File: src/rtl/dictionary_stream_loader.sv
// dictionary_stream_loader
// Streams a column-major dictionary RAM into the phi array of the dictionary
// processor. Each beat carries LANES words. A credit-limited read pipeline
// keeps the output buffer from overflowing when the consumer stalls.
//
// Ports
//   clock, reset          single rising-edge clock, synchronous active-high reset
//   start, abort          one-cycle request (sampled in IDLE) / cancel in any state
//   col_first, col_count  column sub-range to load
//   busy, done, error     status: not idle / completion pulse / range error flag
//   ram_read_en/addr/data beat-wide RAM read port (data RAM_LATENCY cycles later)
//   out_valid/ready       valid/ready handshake toward the processor
//   out_data/row/col/last beat payload, its phi coordinates and end-of-transfer tag
module dictionary_stream_loader #(
  parameter int DATA_WIDTH      = 32,
  parameter int ROWS            = 64,
  parameter int COLS            = 256,
  parameter int LANES           = 1,
  parameter int RAM_LATENCY     = 1,
  parameter int FIFO_DEPTH      = RAM_LATENCY + 2,
  parameter int BEAT_ADDR_WIDTH = $clog2(ROWS * COLS / LANES)
) (
  input  logic                          clock,
  input  logic                          reset,
  input  logic                          start,
  input  logic                          abort,
  input  logic [$clog2(COLS)-1:0]       col_first,
  input  logic [$clog2(COLS):0]         col_count,
  output logic                          busy,
  output logic                          done,
  output logic                          error,
  output logic                          ram_read_en,
  output logic [BEAT_ADDR_WIDTH-1:0]    ram_read_addr,
  input  logic [LANES*DATA_WIDTH-1:0]   ram_read_data,
  output logic                          out_valid,
  input  logic                          out_ready,
  output logic [LANES*DATA_WIDTH-1:0]   out_data,
  output logic [$clog2(ROWS)-1:0]       out_row,
  output logic [$clog2(COLS)-1:0]       out_col,
  output logic                          out_last
);

  localparam int CW      = $clog2(COLS);
  localparam int RW      = $clog2(ROWS);
  localparam int LW      = LANES * DATA_WIDTH;
  localparam int BPC     = ROWS / LANES;
  localparam int RANGE_W = CW + 2;
  localparam int PW      = (FIFO_DEPTH > 1) ? $clog2(FIFO_DEPTH) : 1;
  localparam int NW      = $clog2(FIFO_DEPTH + RAM_LATENCY + 1);

  typedef enum logic [1:0] {IDLE, RUN, DRAIN, FINISH} state_t;

  state_t               state;
  logic [RW-1:0]        row_q;
  logic [CW-1:0]        col_q;
  logic [CW-1:0]        last_col;
  logic [BEAT_ADDR_WIDTH-1:0] addr_q;

  logic [RAM_LATENCY-1:0] tag_vld_p;
  logic [RW-1:0]          tag_row_p  [RAM_LATENCY];
  logic [CW-1:0]          tag_col_p  [RAM_LATENCY];
  logic                   tag_last_p [RAM_LATENCY];

  logic [LW-1:0]        fifo_data [FIFO_DEPTH];
  logic [RW-1:0]        fifo_row  [FIFO_DEPTH];
  logic [CW-1:0]        fifo_col  [FIFO_DEPTH];
  logic                 fifo_last [FIFO_DEPTH];
  logic [PW-1:0]        wr_ptr, rd_ptr;
  logic [NW-1:0]        count;

  logic [NW-1:0]        inflight, count_next, inflight_next;
  logic [RANGE_W-1:0]   range_end;
  logic                 range_bad, beat_last, issue, push, pop;

  function automatic logic [PW-1:0] ptr_inc(input logic [PW-1:0] p);
    return (p == PW'(FIFO_DEPTH - 1)) ? '0 : p + PW'(1);
  endfunction

  // Range check is done one bit wider than col_first+col_count so it cannot wrap.
  assign range_end = {2'b00, col_first} + {1'b0, col_count};
  assign range_bad = (col_count == '0) || (range_end > RANGE_W'(COLS));

  assign beat_last = (row_q == RW'(ROWS - LANES)) && (col_q == last_col);
  assign inflight  = NW'($countones(tag_vld_p));
  // Reads are only issued while buffered plus in-flight beats leave a free slot,
  // so every returning beat is guaranteed space in the buffer.
  assign issue     = (state == RUN) && !abort && ((count + inflight) < NW'(FIFO_DEPTH));
  assign push      = tag_vld_p[RAM_LATENCY-1];
  assign pop       = out_valid && out_ready;

  assign count_next    = count + NW'(push) - NW'(pop);
  assign inflight_next = inflight - NW'(push) + NW'(issue);

  assign ram_read_en   = issue;
  assign ram_read_addr = addr_q;

  always_ff @(posedge clock) begin
    if (reset) begin
      state    <= IDLE;
      busy     <= 1'b0;
      done     <= 1'b0;
      error    <= 1'b0;
      row_q    <= '0;
      col_q    <= '0;
      last_col <= '0;
      addr_q   <= '0;
    end else if (abort) begin
      state <= IDLE;
      busy  <= 1'b0;
      done  <= 1'b0;
    end else begin
      case (state)
        IDLE: begin
          done <= 1'b0;
          if (start) begin
            busy <= 1'b1;
            if (range_bad) begin
              error <= 1'b1;
              done  <= 1'b1;
              state <= FINISH;
            end else begin
              error    <= 1'b0;
              row_q    <= '0;
              col_q    <= col_first;
              last_col <= CW'({1'b0, col_first} + col_count - (CW + 1)'(1));
              addr_q   <= BEAT_ADDR_WIDTH'(col_first) * BEAT_ADDR_WIDTH'(BPC);
              state    <= RUN;
            end
          end
        end
        RUN: begin
          if (issue) begin
            addr_q <= addr_q + BEAT_ADDR_WIDTH'(1);
            if (row_q == RW'(ROWS - LANES)) begin
              row_q <= '0;
              col_q <= col_q + CW'(1);
            end else begin
              row_q <= row_q + RW'(LANES);
            end
            if (beat_last) state <= DRAIN;
          end
        end
        DRAIN: begin
          // Look one cycle ahead so done lands right after the final pop.
          if ((count_next == '0) && (inflight_next == '0)) begin
            state <= FINISH;
            done  <= 1'b1;
          end
        end
        FINISH: begin
          done  <= 1'b0;
          busy  <= 1'b0;
          state <= IDLE;
        end
        default: state <= IDLE;
      endcase
    end
  end

  // Stage p0..p(RAM_LATENCY-1): beat tags ride alongside the RAM read latency.
  always_ff @(posedge clock) begin
    if (reset || abort) begin
      tag_vld_p <= '0;
    end else begin
      tag_vld_p[0] <= issue;
      for (int k = 1; k < RAM_LATENCY; k++) tag_vld_p[k] <= tag_vld_p[k-1];
    end
  end

  always_ff @(posedge clock) begin
    tag_row_p[0]  <= row_q;
    tag_col_p[0]  <= col_q;
    tag_last_p[0] <= beat_last;
    for (int k = 1; k < RAM_LATENCY; k++) begin
      tag_row_p[k]  <= tag_row_p[k-1];
      tag_col_p[k]  <= tag_col_p[k-1];
      tag_last_p[k] <= tag_last_p[k-1];
    end
  end

  // Output buffer stage: returning RAM data joins its tag here.
  always_ff @(posedge clock) begin
    if (reset || abort) begin
      wr_ptr <= '0;
      rd_ptr <= '0;
      count  <= '0;
    end else begin
      if (push) wr_ptr <= ptr_inc(wr_ptr);
      if (pop)  rd_ptr <= ptr_inc(rd_ptr);
      count <= count_next;
    end
  end

  always_ff @(posedge clock) begin
    if (push) begin
      fifo_data[wr_ptr] <= ram_read_data;
      fifo_row[wr_ptr]  <= tag_row_p[RAM_LATENCY-1];
      fifo_col[wr_ptr]  <= tag_col_p[RAM_LATENCY-1];
      fifo_last[wr_ptr] <= tag_last_p[RAM_LATENCY-1];
    end
  end

  // Payload is forced to zero when nothing is buffered, which also gives the
  // reset values without resetting the storage.
  assign out_valid = (count != '0);
  assign out_data  = out_valid ? fifo_data[rd_ptr] : '0;
  assign out_row   = out_valid ? fifo_row[rd_ptr]  : '0;
  assign out_col   = out_valid ? fifo_col[rd_ptr]  : '0;
  assign out_last  = out_valid ? fifo_last[rd_ptr] : 1'b0;

endmodule

File: config.mk
export PLATFORM = asap7
export DESIGN_NAME = dictionary_stream_loader
export DESIGN_NICKNAME = d
export VERILOG_FILES = /design/src/rtl/dictionary_stream_loader.sv
export SDC_FILE = /design/constraint.sdc
export NUM_CORES = 1
export LEC_CHECK = 0
export ABC_AREA = 1
export BUFFER_PORTS_ARGS = -buffer_cell BUFx3_ASAP7_75t_R
export CAP_MARGIN = 20
export CORE_MARGIN = 1
export CORE_UTILIZATION = 40
export CORNER = BC
export CTS_BUF_LIST = BUFx8_ASAP7_75t_R
export DETAILED_ROUTE_END_ITERATION = 10
export PLACE_DENSITY_LB_ADDON = 0.05
export SETUP_SLACK_MARGIN = 30.0
export SLEW_MARGIN = 20
export SYNTH_ARGS = -nofsm -noshare
export SYNTH_HDL_FRONTEND = slang
export SYNTH_SLANG_ARGS = --single-unit
File: constraint.sdc
# times in ps, capacitances in fF
create_clock -name clock -period 270 [get_ports clock]
set_input_delay 27 -clock clock [delete_from_list [all_inputs] [get_ports clock]]
set_output_delay 27 -clock clock [all_outputs]
set_load 1 [all_outputs]
==> results of run 1 <==
logic make-up after synthesis:
kind of cell | synth area share (%)
AO/OA/AOI/OAI | 27.4
XOR/XNOR | 3.77
adder cells (fa/ha/maj) | 0.749
buffers and inverters | 7.95
flip-flops | 39.2
AND/OR/NAND/NOR | 20.9
worst reg2reg max path: cells and delay by family (launching register included):
family	cells	stage delay [ps]
xor+xnor	1	26
flops	1	42
buf+inv	3	40
compound gates	3	42
simple gates	5	70
where the power goes:
group          switching (mW)  leakage, nW  internal, mW
clock                   0.435         4.85         0.501
sequential             0.0315         32.8          1.29
combinational           0.277         89.4         0.287
how the worst max path moves through the flow:
stage,to,startpoint,cells after the start
2_1_floorplan,last_col[7],col_count[1],13
5_1_grt,out_col[7],count[0],6
6_report,out_data[30],flip-flop,6
3_5_place_dp,last_col[7],col_first[1],14
4_1_cts,out_row[1],flip-flop,6
3_3_place_gp,last_col[7],col_first[1],14
registers in the layout, summed over array words and instances (netlist names), 2 cells and up, named ones only:
signal         cells
ram_read_addr     14
last_col           8
state              2
fifo_row          18
count              3
col_q              8
wr_ptr             2
tag_col_p          8
fifo_data         96
tag_row_p          6
fifo_last          3
fifo_col          24
rd_ptr             2
row_q              6
metal layers:
metal	wire [um]	vias up	part of all wire, %	track usage, %
M1	-	4364	-	-
M2	1480	5834	44	20.6
M3	1620	330	48	17.9
M4	196	95	5.8	2.02
M5	79	0	2.3	1.47
M6	0	0	0	0
M7	0	-	0	0
cell type report:
type / instances / area share, %
clock buffer: 29 / 2.74
clock inverter: 19 / 0.513
inverter: 136 / 3.30
multi-input combinational: 773 / 45.0
sequential: 207 / 32.7
tap: 144 / 2.27
timing repair buffer: 264 / 13.5
synth_stat cells (4+ instances only):
library cell	number	area, um2
DFFHQNx1	207	60.4
NAND2x1	138	12.1
INVx1	133	5.82
AO21x1	131	11.5
NOR2x1	106	9.27
BUFx2	68	4.96
OA21x2	67	6.84
AND3x1	59	5.16
OA211x2	53	6.18
AOI211x1	47	8.22
AOI21x1	45	5.25
OAI21x1	33	3.85
XOR2x2	23	3.69
AND2x2	21	1.84
XNOR2x2	11	1.76
NAND3x1	9	1.44
BUFx3	5	0.437
FAx1	5	1.02
NOR2x2	5	0.729
BUFx6f	4	0.583
OR4x1	4	0.408
stage by stage:
step	TNS (ps)	power, mW	instances
3_5_place_dp	-8.81	1.88	1430
4_1_cts	0	2.83	1561
3_3_place_gp	-8.99	1.88	1430
5_1_grt	0	2.91	1572
6_report	0	2.82	1572
2_1_floorplan	-9.17	1.78	1194
timing repair:
item / in CTS / in global routing
setup buffers: 9 / 5
gates resized for setup: 42 / 17
endpoints found under the setup margin: 56 / 60
pin swaps: 18 / 17
hold buffers: 70 / 3
cloned: 4 / 3
endpoints found under the hold margin: 108 / 3
==> flow_metrics.env, run 1 <==
export IMPL_diodes=0
export IMPL_drtIter0Drc=128
export IMPL_status="complete, no violations"
export IMPL_synth_cells=1194
export IMPL_rsz0062_at_grt="true"
export IMPL_finClkSkew_ps=5.33
export IMPL_ir_drop_uv=3980
export IMPL_critPathMaxStageDelay_ps=42
export IMPL_syn_num_nets=1253
export IMPL_netlist_area_um2=154
export IMPL_final_cell_mix="DFFHQNx1 (205), BUFx3 (163), INVx1 (143), AO21x1 (131), NAND2x1 (122)"
export IMPL_worst_pin_slew_ps=122
export IMPL_clock_sinks=207
export IMPL_yosysUniqueCellTypes=33
export IMPL_die_w_um=21.6
export IMPL_drive_gt1_share_pct=36.3
export IMPL_end_kind="primary output"
export IMPL_hold_class="primary input to flip-flop"
export IMPL_synth_flop_cell="DFFHQNx1"
export IMPL_grt_max_degree=61
export IMPL_cts_tree="built"
export IMPL_ys_ff_latch=207
export IMPL_io_buffers=119
export IMPL_remaining_drc_errors=0
export IMPL_slowest_stage="DFFHQNx2"
export IMPL_dp_hpwl_mm=2.17
export IMPL_layout_commonest_cell="DFFHQNx1"
export IMPL_place_area_um2=168
export IMPL_cap_violations=0
export IMPL_crit_buf_inv=3
export IMPL_ff2ff_setup_slack_ps=34
export IMPL_fin_util_pct=48.7
export IMPL_initial_core_util_pct=40.5
export IMPL_worstRegToRegCells=12
export IMPL_clk_path_buf_depth=3
export IMPL_reg2reg_to="col_q[5]"
export IMPL_worst_path_dominant_cell_family="buffers and inverters"
export IMPL_setup_viol=0
export IMPL_firstDrtPassIters=3
export IMPL_criticalPathCategory="flip-flop to primary output"
export IMPL_clkTransAtPathRegs_ps=12
export IMPL_crit_arrival_ps=215
export IMPL_period_needed_ps=242
export IMPL_synthArstFlopShare_pct=0
export IMPL_grt_pass1_vias=10243
export IMPL_fmax_ghz=4.12
export IMPL_clkLatencyLatePin_ps=63
export IMPL_die_area_um2=467
export IMPL_viasPerCell=6.76
export IMPL_worst_slack_ps=27.5
export IMPL_htreeDepth=1
export IMPL_syn_to_final_growth_pct=20.2
export IMPL_wl_per_cell_um=2.14
export IMPL_ys_seq_area_share_pct=39.2
export IMPL_ioPinCount=120
export IMPL_postSynthAreaPerCell_um2=0.129
export IMPL_cts_root_buf="BUFx8"
export IMPL_postRouteAntennaNets=0
export IMPL_yosys_warnings=1
export IMPL_grt_pass1_wl_mm=5.22
export IMPL_min_to="fifo_data[1][4]"
export IMPL_crit_chain="BUFx6f > BUFx16f > NAND2x2 > OA211x2 > AOI211x1 > BUFx3"
export IMPL_die_y_um=21.6
export IMPL_num_rows=72
export IMPL_hold_slack_ps=3.71
export IMPL_gp_congestion=0.532
export IMPL_vias=10623
export IMPL_worstHoldStart="ram_read_data[4]"
export IMPL_dp_slack_ps=-8.81
export IMPL_final_area_um2=185
export IMPL_finalCritPeriodShare_pct=89.8
export IMPL_multiInputGateArea_um2=83.1
export IMPL_p_per_area_nw_per_um2=15300
export IMPL_critPathRequiredTime_ps=243
export IMPL_final_hold_violation_count=0
export IMPL_relSlewSlack_pct=62.0
export IMPL_seq_area_um2=60.4
export IMPL_worstHoldPathCells=4
export IMPL_grt_overflow_total=0
export IMPL_leakage_nw=127
export IMPL_nNetsFinal=1467
export IMPL_startpoint_type="flip-flop"
export IMPL_fillers=2104
export IMPL_timing_rr_start="count[0]"
export IMPL_critical_path_peak_fanout=7
export IMPL_core_area_um2=380
export IMPL_routed_wl_mm=3.37
export IMPL_slew_violations=0
export IMPL_cts_made_buffers=26
export IMPL_grtUsageTotal_pct=8.65
(Power assumes the default switching activity.)
==> inputs of run 2 (changes only) <==
--- a/config.mk
+++ b/config.mk
@@ -8,7 +8,7 @@
 export ABC_AREA = 1
 export BUFFER_PORTS_ARGS = -buffer_cell BUFx3_ASAP7_75t_R
 export CAP_MARGIN = 20
-export CORE_MARGIN = 1
+export CORE_MARGIN = 0.75
 export CORE_UTILIZATION = 40
 export CORNER = BC
 export CTS_BUF_LIST = BUFx8_ASAP7_75t_R
==> run 2 against run 1 <==
Net effect:
- clock-buffer cell count unchanged
- global-route usage about the same
- total power decreased by 0.94%
- utilization decreased by 0.48 points
- critical path type unchanged
==> flow_metrics.env, run 2 (synthesized netlist as in run 1, its figures left out) <==
export IMPL_end_kind="primary output"
export IMPL_nNetsFinal=1476
export IMPL_cap_violations=0
export IMPL_relSlewSlack_pct=65.1
export IMPL_core_area_um2=381
export IMPL_largest_reg_flops=96
export IMPL_startpoint_type="flip-flop"
export IMPL_final_area_um2=184
export IMPL_worst_path_dominant_cell_family="buffers and inverters"
export IMPL_clkLatencyLatePin_ps=61
export IMPL_grt_pass1_vias=10167
export IMPL_die_y_um=21.1
export IMPL_setup_viol=0
export IMPL_cts_root_buf="BUFx8"
export IMPL_crit_chain="BUFx6f > BUFx12f > NAND2x2 > OA211x2 > AOI211x1 > BUFx3"
export IMPL_place_area_um2=169
export IMPL_grt_overflow_total=0
export IMPL_diodes=0
export IMPL_final_cell_mix="DFFHQNx1 (205), BUFx3 (163), INVx1 (146), AO21x1 (131), NAND2x1 (130)"
export IMPL_die_w_um=21.1
export IMPL_rsz0062_at_grt="true"
export IMPL_routed_wl_mm=3.25
export IMPL_crit_buf_inv=3
export IMPL_finClkSkew_ps=3.82
export IMPL_leakage_nw=124
export IMPL_syn_to_final_growth_pct=19.3
export IMPL_remaining_drc_errors=0
export IMPL_io_buffers=119
export IMPL_top_register="fifo_data"
export IMPL_criticalPathCategory="flip-flop to primary output"
export IMPL_slew_violations=0
export IMPL_critPathRequiredTime_ps=243
export IMPL_viasPerCell=6.73
export IMPL_cts_tree="built"
export IMPL_final_hold_violation_count=0
export IMPL_status="complete, no violations"
export IMPL_cts_made_buffers=26
export IMPL_ioPinCount=120
export IMPL_period_needed_ps=244
export IMPL_grt_max_degree=47
export IMPL_fin_util_pct=48.2
export IMPL_layout_commonest_cell="DFFHQNx1"
export IMPL_firstDrtPassIters=4
export IMPL_gp_congestion=0.538
export IMPL_dp_hpwl_mm=2.14
export IMPL_vias=10621
export IMPL_hold_class="primary input to flip-flop"
export IMPL_die_area_um2=446
export IMPL_fmax_ghz=4.10
export IMPL_clock_sinks=207
export IMPL_clkTransAtPathRegs_ps=12
export IMPL_num_rows=72
export IMPL_grt_pass1_wl_mm=5.14
export IMPL_hold_slack_ps=3.44
export IMPL_initial_core_util_pct=40.4
export IMPL_drive_gt1_share_pct=35.4
export IMPL_top_regs="fifo_data (96), fifo_col (24), fifo_row (18)"
export IMPL_critical_path_peak_fanout=7
export IMPL_wl_m4_um=165
export IMPL_crit_arrival_ps=217
export IMPL_ir_drop_uv=3610
export IMPL_critPathMaxStageDelay_ps=51
export IMPL_postRouteAntennaNets=0
export IMPL_wl_per_cell_um=2.06
export IMPL_wl_m2_mm=1.42
export IMPL_finalCritPeriodShare_pct=90.3
export IMPL_slowest_stage="DFFHQNx2"
export IMPL_grtUsageTotal_pct=8.68
export IMPL_drtIter0Drc=166
export IMPL_clk_path_buf_depth=3
export IMPL_dr_wl_m3_mm=1.59
export IMPL_p_per_area_nw_per_um2=15200
export IMPL_htreeDepth=1
export IMPL_worst_pin_slew_ps=112
==> run 2: cell types whose count changed in the layout (fill, tap and decap cells not counted), moves of 3 or more <==
cell and change:
BUFx12f -4, BUFx2 +4, BUFx4f +4, BUFx6f +7
INVx1 +3, INVx2 -4, NAND2x1 +8, NAND2x2 -8
NAND3x1 +7, NAND3x2 -7
==> run 2: what timing repair did <==
action,4_1_cts,5_1_grt
pin swaps,8,19
setup buffers,9,3
resized for setup,16,16
endpoints found under the hold margin,107,1
gates cloned,3,2
setup endpoints to repair,59,60
hold buffers,76,1
==> run 2: final cells by class <==
class / instances / area [um2]
inverters: 136 / 6.05
clock buffers: 29 / 5.07
well taps: 144 / 4.20
multi-input cells: 773 / 81.9
clock inverters: 17 / 0.773
fillers: 2098 / 198
repair buffers: 273 / 25.2
flip-flops and latches: 207 / 60.4
==> run 2: routing by layer <==
metal,track usage (%),part of all wire [%],vias up
M1,-,-,4386
M2,20.5,44,5851
M3,17.9,49,284
M4,2.00,5.1,100
M5,1.57,2.3,0
M6,0,0,0
M7,0,0,-
==> run 2: final timing paths <==
kind / from / endpoint / slack (ps) / cells past startpoint
hold / removal: out_ready / count[0] / 3 / 4
setup / recovery: flip-flop / out_col[6] / 26 / 6
hold reg to reg: row_q[5] / tag_row_p[0][5] / 34 / 1
setup reg to reg: count[0] / row_q[5] / 35 / 12
==> run 2: metrics by stage <==
step                      power (mW)  TNS (ps)  instances  setup slack (ps)
after floorplan                 1.78     -9.17       1194             -9.17
after global placement          1.88     -28.2       1439             -10.2
after detailed placement        1.88     -54.8       1439             -9.80
after CTS                       2.81         0       1573              25.8
after global routing            2.88         0       1579              18.9
final                           2.80         0       1579              26.3
==> run 2: where the power goes <==
part / leakage, nW / total (mW) / switching, mW / internal (mW)
registers: 32.8 / 1.32 / 0.0320 / 1.29
logic: 86.6 / 0.553 / 0.269 / 0.284
clock network: 4.72 / 0.920 / 0.423 / 0.497
==> run 2: worst min-delay path: stages <==
cell and delay (ps):
BUFx3 11, NAND2x2 11, NOR2x1 10, OA21x2 17
